**config.mk**
```make
export PLATFORM = ihp-sg13g2
export DESIGN_NAME = rand_stim_gen
export DESIGN_NICKNAME = d
export VERILOG_FILES = /design/src/rtl/rand_stim_gen.sv
export SDC_FILE = /design/constraint.sdc
export NUM_CORES = 1
export LEC_CHECK = 0
export ABC_AREA = 1
export BUFFER_PORTS_ARGS = -buffer_cell sg13g2_buf_2
export CELL_PAD_IN_SITES_DETAIL_PLACEMENT = 0
export CELL_PAD_IN_SITES_GLOBAL_PLACEMENT = 1
export CORE_MARGIN = 24
export CORE_UTILIZATION = 48
export CTS_CLUSTER_DIAMETER = 120
export DETAILED_ROUTE_END_ITERATION = 8
export PLACE_DENSITY_LB_ADDON = 0.1
export SKIP_CTS_REPAIR_TIMING = 1
export SYNTH_ARGS = -nofsm -noshare
export SYNTH_HDL_FRONTEND = slang
export SYNTH_SLANG_ARGS = --single-unit
```
**constraint.sdc**
```tcl
create_clock -name clk -period 3.6 [get_ports clk]
set_clock_uncertainty 0.05 [all_clocks]
set_input_delay 0.54 -clock clk [delete_from_list [all_inputs] [get_ports clk]]
set_output_delay 0.54 -clock clk [all_outputs]
set_load 0.03 [all_outputs]
```
**src/rtl/rand_stim_gen.sv**
```systemverilog
// Constrained-random operand source for design_rand.
// A 16-bit Galois LFSR feeds two generation states: 'a' is rejection-sampled
// against A_LIMIT, 'b' follows a fixed weighted table. Each accepted pair is
// offered on a valid/ready handshake; COUNT pairs are emitted per start.
module rand_stim_gen #(
  parameter int unsigned WIDTH   = 4,
  parameter logic [15:0] SEED    = 16'hACE1,
  parameter int unsigned A_LIMIT = 3,
  parameter int unsigned MAX_TRY = 8,
  parameter int unsigned COUNT   = 100
) (
  input  logic             clk,
  input  logic             rst,
  input  logic             start_i,
  input  logic             ready_i,
  output logic [WIDTH-1:0] a_o,
  output logic [WIDTH-1:0] b_o,
  output logic             valid_o,
  output logic             busy_o,
  output logic             done_o,
  output logic [15:0]      sample_cnt_o
);

  // An all-zero seed would lock the LFSR, so it is replaced by 1.
  localparam logic [15:0]      SEED_EFF = (SEED == 16'h0000) ? 16'h0001 : SEED;
  localparam logic [15:0]      TAPS     = 16'hB400;
  localparam int unsigned      TRY_W    = (MAX_TRY < 2) ? 1 : $clog2(MAX_TRY + 1);
  // Fallback fires on the rejection that would bring the counter to MAX_TRY.
  localparam logic [TRY_W-1:0] TRY_LAST = TRY_W'(MAX_TRY - 1);
  localparam logic [15:0]      COUNT_16 = 16'(COUNT);
  localparam logic [WIDTH-1:0] B_FALLBK = WIDTH'(4);

  typedef enum logic [2:0] {
    S_IDLE,
    S_GEN_A,
    S_GEN_B,
    S_HOLD,
    S_DONE
  } state_t;

  state_t           r_state;
  state_t           w_state_nxt;

  logic [15:0]      r_lfsr;
  logic [15:0]      w_lfsr_step;
  logic [WIDTH-1:0] w_cand;
  logic [3:0]       w_r;

  logic [TRY_W-1:0] r_try;
  logic [15:0]      r_cnt;
  logic [WIDTH-1:0] r_a;
  logic [WIDTH-1:0] r_b;
  logic             r_valid;
  logic             r_busy;
  logic             r_done;

  logic             w_a_ok;
  logic             w_b_ok;
  logic [WIDTH-1:0] w_b_val;

  logic             w_lfsr_en;
  logic             w_a_load;
  logic [WIDTH-1:0] w_a_next;
  logic             w_b_load;
  logic [WIDTH-1:0] w_b_next;
  logic             w_try_clr;
  logic             w_try_inc;
  logic             w_cnt_clr;
  logic             w_cnt_inc;

  // One Galois step; the candidate is taken from the post-step value.
  always_comb begin
    w_lfsr_step = {1'b0, r_lfsr[15:1]} ^ (r_lfsr[0] ? TAPS : 16'h0000);
    w_cand      = w_lfsr_step[WIDTH-1:0];
    w_r         = w_lfsr_step[3:0];
    w_a_ok      = (32'(w_cand) < A_LIMIT);
  end

  // Weighted 'b' table: 0-5 -> 1+r/2, 6-10 -> 4, 11-13 -> 9, 14-15 rejected.
  always_comb begin
    w_b_ok  = 1'b1;
    w_b_val = '0;
    if (w_r <= 4'd5) begin
      w_b_val = WIDTH'(1) + WIDTH'(w_r[3:1]);
    end else if (w_r <= 4'd10) begin
      w_b_val = WIDTH'(4);
    end else if (w_r <= 4'd13) begin
      w_b_val = WIDTH'(9);
    end else begin
      w_b_ok = 1'b0;
    end
  end

  // State register.
  always_ff @(posedge clk or posedge rst) begin
    if (rst) begin
      r_state <= S_IDLE;
    end else begin
      r_state <= w_state_nxt;
    end
  end

  // Next-state decode and datapath strobes.
  always_comb begin
    w_state_nxt = r_state;
    w_lfsr_en   = 1'b0;
    w_a_load    = 1'b0;
    w_a_next    = '0;
    w_b_load    = 1'b0;
    w_b_next    = '0;
    w_try_clr   = 1'b0;
    w_try_inc   = 1'b0;
    w_cnt_clr   = 1'b0;
    w_cnt_inc   = 1'b0;
    unique case (r_state)
      S_IDLE: begin
        if (start_i) begin
          w_state_nxt = S_GEN_A;
          w_cnt_clr   = 1'b1;
          w_try_clr   = 1'b1;
        end
      end
      S_GEN_A: begin
        w_lfsr_en = 1'b1;
        if (w_a_ok) begin
          w_a_load    = 1'b1;
          w_a_next    = w_cand;
          w_try_clr   = 1'b1;
          w_state_nxt = S_GEN_B;
        end else if (r_try == TRY_LAST) begin
          w_a_load    = 1'b1;
          w_a_next    = '0;
          w_try_clr   = 1'b1;
          w_state_nxt = S_GEN_B;
        end else begin
          w_try_inc = 1'b1;
        end
      end
      S_GEN_B: begin
        w_lfsr_en = 1'b1;
        if (w_b_ok) begin
          w_b_load    = 1'b1;
          w_b_next    = w_b_val;
          w_try_clr   = 1'b1;
          w_state_nxt = S_HOLD;
        end else if (r_try == TRY_LAST) begin
          w_b_load    = 1'b1;
          w_b_next    = B_FALLBK;
          w_try_clr   = 1'b1;
          w_state_nxt = S_HOLD;
        end else begin
          w_try_inc = 1'b1;
        end
      end
      S_HOLD: begin
        if (ready_i) begin
          w_cnt_inc   = 1'b1;
          w_state_nxt = ((r_cnt + 16'd1) == COUNT_16) ? S_DONE : S_GEN_A;
        end
      end
      S_DONE: begin
        w_state_nxt = S_IDLE;
      end
      default: begin
        w_state_nxt = S_IDLE;
      end
    endcase
  end

  // LFSR advances only while generating; it persists across bursts.
  always_ff @(posedge clk or posedge rst) begin
    if (rst) begin
      r_lfsr <= SEED_EFF;
    end else if (w_lfsr_en) begin
      r_lfsr <= w_lfsr_step;
    end
  end

  // Per-field rejection counter.
  always_ff @(posedge clk or posedge rst) begin
    if (rst) begin
      r_try <= '0;
    end else if (w_try_clr) begin
      r_try <= '0;
    end else if (w_try_inc) begin
      r_try <= r_try + TRY_W'(1);
    end
  end

  // Handshake counter for the current burst.
  always_ff @(posedge clk or posedge rst) begin
    if (rst) begin
      r_cnt <= '0;
    end else if (w_cnt_clr) begin
      r_cnt <= '0;
    end else if (w_cnt_inc) begin
      r_cnt <= r_cnt + 16'd1;
    end
  end

  // Operand registers change only on accept/fallback, so they hold through HOLD and IDLE.
  always_ff @(posedge clk or posedge rst) begin
    if (rst) begin
      r_a <= '0;
      r_b <= '0;
    end else begin
      if (w_a_load) begin
        r_a <= w_a_next;
      end
      if (w_b_load) begin
        r_b <= w_b_next;
      end
    end
  end

  // Status flags are registered from the next state so they align with it.
  always_ff @(posedge clk or posedge rst) begin
    if (rst) begin
      r_valid <= 1'b0;
      r_busy  <= 1'b0;
      r_done  <= 1'b0;
    end else begin
      r_valid <= (w_state_nxt == S_HOLD);
      r_busy  <= (w_state_nxt != S_IDLE);
      r_done  <= (w_state_nxt == S_DONE);
    end
  end

  assign a_o          = r_a;
  assign b_o          = r_b;
  assign valid_o      = r_valid;
  assign busy_o       = r_busy;
  assign done_o       = r_done;
  assign sample_cnt_o = r_cnt;

endmodule

```
==> results of run 1 <==
-- cell type report --
| cell class | instances | share of cell area |
|---|---|---|
| inverters | 38 | 0.0460 |
| clock inverters | 1 | 0.00120 |
| repair buffers | 41 | 0.0768 |
| clock buffers | 9 | 0.0288 |
| multi-input cells | 165 | 0.337 |
| tie cells | 2 | 0.00320 |
| flip-flops and latches | 47 | 0.507 |
-- registers in the layout, indices dropped and copies added (netlist names) --
signal        count
a_o               2
b_o               4
busy_o            1
done_o            1
r_lfsr           16
r_state           2
r_try             4
sample_cnt_o     16
valid_o           1
-- critical path: stages (launching register included) --
cell and delay [ps]:
dfrbpq_1 230, nand2_2 80, nor3_2 90, nand4_1 230, nor3_2 170, nand4_1 220
nor2_2 100, nand3_1 120, xnor2_1 150, inv_1 80, nand2_2 70, a21oi_2 80
nand2_2 40
-- cell usage in the layout, fill, tap and decap left out, types with 6 or more instances in the layout --
| cell | instances |
|---|---|
| a21oi_1 | 9 |
| xnor2_1 | 7 |
| o21ai_1 | 32 |
| dfrbpq_1 | 47 |
| nand2_1 | 46 |
| nand3_1 | 11 |
| buf_4 | 9 |
| buf_2 | 28 |
| inv_1 | 38 |
| nor2_1 | 17 |
| nor2b_1 | 6 |
| nor3_1 | 10 |
| buf_1 | 13 |
-- final timing paths --
path,slack [ps],endpoint,depth (start not counted)
min in group asynchronous,580,sample_cnt_o[15]$_DFFE_PP0P_,2
worst max register to register,1770,busy_o$_DFF_PP0_,12
worst min-delay path,230,r_lfsr[7]$_DFFE_PP1P_,1
worst min register to register,230,r_lfsr[7]$_DFFE_PP1P_,1
worst max-delay path,1770,busy_o$_DFF_PP0_,12
max in group asynchronous,2390,b_o[3]$_DFFE_PP0P_,4
-- through the flow --
stage | hold WS [ps] | area, µm² | total power (µW) | instances
6_report | 231 | 4540 | 1650 | 303
5_1_grt | 249 | 4540 | 1760 | 303
4_1_cts | 235 | 4540 | 1670 | 303
3_5_place_dp | 222 | 4400 | 1460 | 293
3_3_place_gp | 216 | 4400 | 1460 | 293
2_1_floorplan | 207 | 4090 | 1340 | 257
-- layer usage --
layer | vias to the layer above | GRT usage
Metal4 | 0 | 0
Metal3 | 10 | 0.0881
Metal2 | 760 | 0.113
Metal1 | 957 | -
Metal5 | - | 0
-- power breakdown --
part	total, µW	switching (µW)	internal, µW
Sequential	1000	60.9	940
Combinational	447	275	172
Clock	204	111	92.8
-- logic make-up after synthesis --
family          count (synthesis)  synth area share
compound gates                 44             0.101
other cells                     1           0.00178
simple gates                  108             0.223
buf+inv                        43            0.0600
flops                          47             0.564
xor+xnor                        8            0.0284
mux                             5            0.0222
==> reports/results.tsv, run 1 <==
stage	metric	value	unit
status	status	finished, final reports clean	
finish	layout.nets	308	
finish	fillers	449	
cts	cts.htree.levels	3	
synthesis	syn_area	4080	µm²
finish	diodes	0	
routing	wl_per_cell	21.7	µm
global_routing	first_global_vias	1878	
die	core_region_area	8010	µm²
sta	final-max-slew-violation-count	0	
finish	multiInputGateArea	1530	µm²
routing	routed_via_density	5.70	
worst_setup_path	worst_setup_path_start_kind	flip-flop	
synthesis	synth_top_area_cell	dfrbpq_1	
worst_setup_path	critPathKind	reg2reg	
routing	route.metal4.wl	36	µm
synthesis	syn-instance-count	256	
cts	clock-root-buffer	buf_4	
global_routing	antenna_found_initial	0	
synthesis	ys_ff_latch	47	
routing	vias	1727	
routing	drt_iter0_markers	91	
sta	setup_violations	0	
routing	top_layer	Metal4	
sta	rsz0062_at_grt	no	
die	ios	31	
worst_setup_path	end_kind	flip-flop	
cts	cts_tree	done	
place	gp_congestion	0.486	
sta	fin_crit_sh	0.509	
synthesis	synth.top_cell.area_share	0.564	
finish	area_growth	11.2	%
finish	fin_util	0.566	
finish	layout-drive-gt1-share	0.152	
place	io_buffers	28	
synthesis	synth_area_leaders	dfrbpq_1, nand2_1, o21ai_1	
routing	wl_metal2	3.26	mm
die	initial_core_util	0.510	
power	peakVddDrop	2490	µV
routing	drt_pass1_iterations	4	
synthesis	synth.distinct_cells	25	
cts	cts.path.max_buffers	2	
sta	fin_ws	1770	ps
sta	fmax	0.546	GHz
routing	ant_nets	0	
run	drv_cap	0	
global_routing	grt_max_degree	9	
worst_setup_path	rr_startpoint	sample_cnt_o[1]$_DFFE_PP0P_	
sta	slew_headroom	0.844	
sta	fin_setup_tns	0	ps
hold_path	hp-class	reg2reg	
synthesis	ys_seq_area_frac	0.564	
global_routing	grt_overflow_total	0	
synthesis	yosys-top-cells-count	dfrbpq_1, nand2_1, inv_1	
cts	cts.sinks	47	
cts	numCtsBuffers	9	
worst_setup_path	startpoint	sample_cnt_o[1]$_DFFE_PP0P_	
routing	drc	0	
sta	fin_crit	1830	ps
synthesis	yosysMostFrequentCell	dfrbpq_1	
sta	fanout_violations	0	
routing	dr_wl_metal3	3.28	mm
die	die_h	140	µm
worst_setup_path	path_max_fanout	5	
worst_setup_path	critPathArrivalTime	1890	ps
global_routing	grt_pass1_wl	11.0	mm
cts	insertion_delay	230	ps
place	pre_cts_ws	1780	ps
sta	worst_slew_pin_slew	392	ps
sta	finalHoldViolCount	0	
worst_setup_path	cp.required	3660	ps
die	well_tap_count	0	
hold_path	hold_start	r_lfsr[8]$_DFFE_PP0P_	
power	p_leak	0.236	µW
global_routing	track_usage	0.0497	
place	dpl.hpwl	5.08	mm
synthesis	ys.flop_type	dfrbpq_1	
power	cellPowerDensity	364	nW/µm²
die	row_count	23	
synthesis	synth_area_per_cell	15.9	µm²
routing	drt_wl_total	6.58	mm
synthesis	yosys_warnings	1	
cts	clk_pin_slew	50	ps
die	die_area	19700	µm²
finish	seq_area	2300	µm²
die	chipWidth	140	µm
No activity file was read; power rests on OpenSTA's default activity.
==> run 2, diff against run 1 <==
- CORE_UTILIZATION: 48 -> 45
- clock period: 3.6 -> 1.78 ns (I/O delays scaled with it)
==> run 2 against run 1 <==
Register-to-register slack got worse by 1700 ps. Cell count up 4.0%. Sequential cell count did not move. Highest routed layer unchanged.
==> reports/results.tsv, run 2 (synthesis gave the netlist of run 1 again) <==
stage	metric	value	unit
status	status	finished, final reports clean	
global_routing	grt_overflow_total	0	
cts	insertion_delay	230	ps
die	chipWidth	143	µm
cts	cts.htree.levels	3	
global_routing	grt_max_degree	9	
finish	final_cell_mix	nand2_1, dfrbpq_1, inv_1	
worst_setup_path	end_kind	flip-flop	
die	ios	31	
place	io_buffers	28	
cts	cts.sinks	47	
power	peakVddDrop	9290	µV
die	die_h	143	µm
sta	fanout_violations	0	
worst_setup_path	cp.required	1850	ps
finish	layout.nets	320	
routing	ant_nets	0	
worst_setup_path	startpoint	sample_cnt_o[1]$_DFFE_PP0P_	
worst_setup_path	r2r-end	busy_o$_DFF_PP0_	
sta	fin_crit	1700	ps
worst_setup_path	r2r_slack	80	ps
place	gp_congestion	0.468	
finish	fillers	509	
worst_setup_path	rr_startpoint	sample_cnt_o[1]$_DFFE_PP0P_	
power	p_leak	0.263	µW
hold_path	hp-class	reg2reg	
die	core_region_area	8620	µm²
finish	seq_area	2310	µm²
power	power.total	3350	µW
worst_setup_path	critPathCapture	busy_o$_DFF_PP0_	
global_routing	track_usage	0.0492	
routing	drc	0	
cts	numCtsBuffers	9	
worst_setup_path	worstRegToRegCells	14	
finish	layout-drive-gt1-share	0.190	
worst_setup_path	path_max_fanout	3	
sta	slew_headroom	0.859	
routing	drt_iter0_markers	94	
finish	multiInputGateArea	1560	µm²
routing	wl_per_cell	21.6	µm
global_routing	grt_pass1_wl	11.1	mm
sta	rsz0062_at_grt	yes	
power	cellPowerDensity	718	nW/µm²
die	row_count	24	
run	drv_cap	0	
sta	worst_slew_pin_slew	355	ps
cts	cts_tree	done	
finish	diodes	0	
worst_setup_path	critPathArrivalTime	1760	ps
finish	area_growth	14.3	%
place	dp_cells	301	
sta	fmax	0.589	GHz
routing	drt_pass1_iterations	4	
finish	finalInstanceArea	4670	µm²
sta	finalHoldViolCount	0	
global_routing	antenna_found_initial	0	
cts	clk_pin_slew	40	ps
cts	cts.path.max_buffers	2	
place	dpl_cell_area	4460	µm²
finish	instances_no_fill	315	
sta	final-max-slew-violation-count	0	
place	dpl.hpwl	5.15	mm
sta	setup_violations	0	
routing	vias	1760	
die	initial_core_util	0.473	
routing	routed_via_density	5.59	
worst_setup_path	critPathKind	reg2reg	
die	die_area	20500	µm²
finish	final_common_cell	nand2_1	
routing	drt_wl_total	6.81	mm
die	well_tap_count	0	
cts	clock-root-buffer	buf_4	
global_routing	first_global_vias	1890	
worst_setup_path	worst_setup_path_start_kind	flip-flop	
sta	fin_crit_sh	0.953	
-- run 2: report_power, final --
group / switching, µW / internal (µW) / total [µW]
clock network: 223 / 187 / 410
logic: 562 / 356 / 918
registers: 118 / 1900 / 2020
total: 903 / 2450 / 3350
-- run 2: layout make-up --
class                      instances  share of cell area
clock buffer                       9              0.0280
clock inverter                     1             0.00117
inverter                          38              0.0451
multi-input combinational        165               0.334
sequential                        47               0.495
tie                                2             0.00311
timing repair buffer              53              0.0941
-- run 2: per-layer routing --
metal	global-route usage	routed length, µm	up-vias
Metal5	0	0	-
Metal4	0	36	0
Metal3	0.0822	3310	10
Metal2	0.118	3470	766
Metal1	-	-	984
-- run 2: metrics by stage --
stage	hold WS [ps]	worst slack, ps	utilization	setup TNS (ps)
6_report	226	83.3	0.541	0
5_1_grt	247	-21.2	0.541	-60.0
4_1_cts	230	36.0	0.533	0
3_5_place_dp	218	61.5	0.517	0
3_3_place_gp	212	96.7	0.517	0
2_1_floorplan	207	61.7	-	0
-- run 2: worst min path at each step --
stage / startpoint / end / slack [ps] / cells past startpoint
finish: r_try[3]$_DFFE_PP0P_ / r_try[3]$_DFFE_PP0P_ / 230 / 1
global route: r_lfsr[15]$_DFFE_PP1P_ / r_lfsr[14]$_DFFE_PP0P_ / 250 / 1
floorplan: r_try[3]$_DFFE_PP0P_ / r_try[3]$_DFFE_PP0P_ / 210 / 1
detailed placement: r_lfsr[15]$_DFFE_PP1P_ / r_lfsr[14]$_DFFE_PP0P_ / 220 / 1
global placement: r_lfsr[15]$_DFFE_PP1P_ / r_lfsr[14]$_DFFE_PP0P_ / 210 / 1
CTS: r_lfsr[15]$_DFFE_PP1P_ / r_lfsr[14]$_DFFE_PP0P_ / 230 / 1
-- run 2: critical path, cell delays in order, from the launching register on --
cell and delay [ps]:
dfrbpq_2 200, nand2_2 70, nor3_2 120, nand4_1 120
buf_2 110, nor3_2 90, nand4_1 100, buf_2 110
nor2_2 70, nand3_1 130, xnor2_1 170, inv_2 50
nand2_2 60, a21oi_2 80, nand2_2 50
==> run 3, diff against run 2 <==
- REMOVE_ABC_BUFFERS: not set -> 1
==> run 3 against run 2 <==
Cell count up 1.9%. Core utilization up 0.34 points. Cell area up 0.62%. Wire length down 0.24%. Hold slack better by 1.2 ps. Sequential power about the same.
==> reports/results.tsv, run 3 (synthesis gave the netlist of run 1 again) <==
stage	metric	value	unit
worst_setup_path	critPathArrivalTime	1780	ps
place	dpl.hpwl	5.23	mm
die	well_tap_count	0	
die	row_count	24	
worst_setup_path	critPathKind	reg2reg	
sta	fin_crit	1710	ps
routing	drc	0	
sta	setup_violations	0	
routing	ant_nets	0	
global_routing	track_usage	0.0488	
global_routing	antenna_found_initial	0	
sta	fanout_violations	0	
worst_setup_path	worst_setup_path_start_kind	flip-flop	
worst_setup_path	cp.required	1850	ps
run	drv_cap	0	
worst_setup_path	end_kind	flip-flop	
finish	fin_util	0.545	
cts	insertion_delay	230	ps
status	status	finished, final reports clean	
cts	cts.sinks	47	
power	p_leak	0.262	µW
sta	final-max-slew-violation-count	0	
sta	worst_slew_pin_slew	364	ps
routing	drt_pass1_iterations	4	
worst_setup_path	worstRegToRegCells	13	
routing	drt_wl_total	6.79	mm
sta	slew_headroom	0.855	
finish	seq_area	2310	µm²
die	ios	31	
finish	final_cell_mix	nand2_1, dfrbpq_1, inv_1	
cts	cts.path.max_buffers	2	
power	peakVddDrop	6500	µV
routing	routed_via_density	5.59	
sta	finalHoldViolCount	0	
die	die_area	20500	µm²
finish	layout.nets	326	
cts	clock-root-buffer	buf_4	
die	core_region_area	8620	µm²
sta	hold_ws	228	ps
hold_path	hp-class	reg2reg	
finish	layout-drive-gt1-share	0.171	
die	initial_core_util	0.473	
finish	area_growth	15.0	%
cts	cts.htree.levels	3	
cts	numCtsBuffers	9	
global_routing	grt_overflow_total	0	
sta	rsz0062_at_grt	yes	
worst_setup_path	path_max_fanout	3	
hold_path	hold_path_depth	1	
global_routing	grt_pass1_wl	11.0	mm
die	chipWidth	143	µm
global_routing	first_global_vias	1850	
sta	fmax	0.585	GHz
routing	drt_iter0_markers	107	
cts	cts_tree	done	
cts	clk_pin_slew	50	ps
routing	wl_per_cell	21.2	µm
finish	fillers	500	
power	cellPowerDensity	715	nW/µm²
place	gp_congestion	0.466	
finish	finalInstanceArea	4700	µm²
global_routing	grt_max_degree	9	
sta	fin_crit_sh	0.960	
die	die_h	143	µm
place	io_buffers	28	
routing	vias	1793	
finish	multiInputGateArea	1540	µm²
finish	diodes	0	
sta	fin_setup_tns	0	ps
place	dpl_cell_area	4480	µm²
finish	final_common_cell	nand2_1	
run 3: cell types whose count changed in the layout (fill, tap and decap cells not counted), sizes merged:
cell / delta
buf: +6
run 3: worst paths after layout:
path / to / slack, ps / start
min in group asynchronous: r_state[0]$_DFF_PP0_ / 290 / rst
worst min register to register: r_try[3]$_DFFE_PP0P_ / 230 / r_try[3]$_DFFE_PP0P_
worst max register to register: busy_o$_DFF_PP0_ / 70 / sample_cnt_o[1]$_DFFE_PP0P_
max in group asynchronous: sample_cnt_o[4]$_DFFE_PP0P_ / 930 / rst
worst max-delay path: busy_o$_DFF_PP0_ / 70 / sample_cnt_o[1]$_DFFE_PP0P_
worst min-delay path: r_try[3]$_DFFE_PP0P_ / 230 / r_try[3]$_DFFE_PP0P_
run 3: stage by stage:
step                setup WS [ps]  power [µW]  std cells
floorplan                    61.7        2690        252
global placement            -31.6        2960        303
detailed placement           3.26        2970        303
CTS                         -20.5        3390        313
global route                -93.1        3580        321
finish                       71.1        3360        321
run 3: power breakdown:
group / internal (µW) / switching [µW]
clock network: 188 / 227
registers: 1900 / 114
logic: 360 / 565
total: 2450 / 906
run 3: layout make-up:
| class | count | area share |
|---|---|---|
| multi-input combinational | 165 | 0.328 |
| clock inverter | 1 | 0.00116 |
| clock buffer | 9 | 0.0278 |
| tie | 2 | 0.00309 |
| timing repair buffer | 59 | 0.103 |
| sequential | 47 | 0.491 |
| inverter | 38 | 0.0460 |
run 3: metal layers:
metal | up-vias | wire, µm | global-route usage
Metal5 | - | 0 | 0
Metal4 | 0 | 79 | 0
Metal3 | 23 | 3180 | 0.0822
Metal2 | 772 | 3530 | 0.117
Metal1 | 998 | - | -
run 3: critical path, cell delays in order, from the launching register on:
cell      delay (ps)
dfrbpq_2         190
nand2_2           60
nor3_2            90
nand4_1          200
nor3_2           160
nand4_1          110
buf_2            110
nor2_2            60
nand3_1          130
xnor2_1          150
buf_1            110
nor3_2            40
nor2b_1           80
nand2_2           50
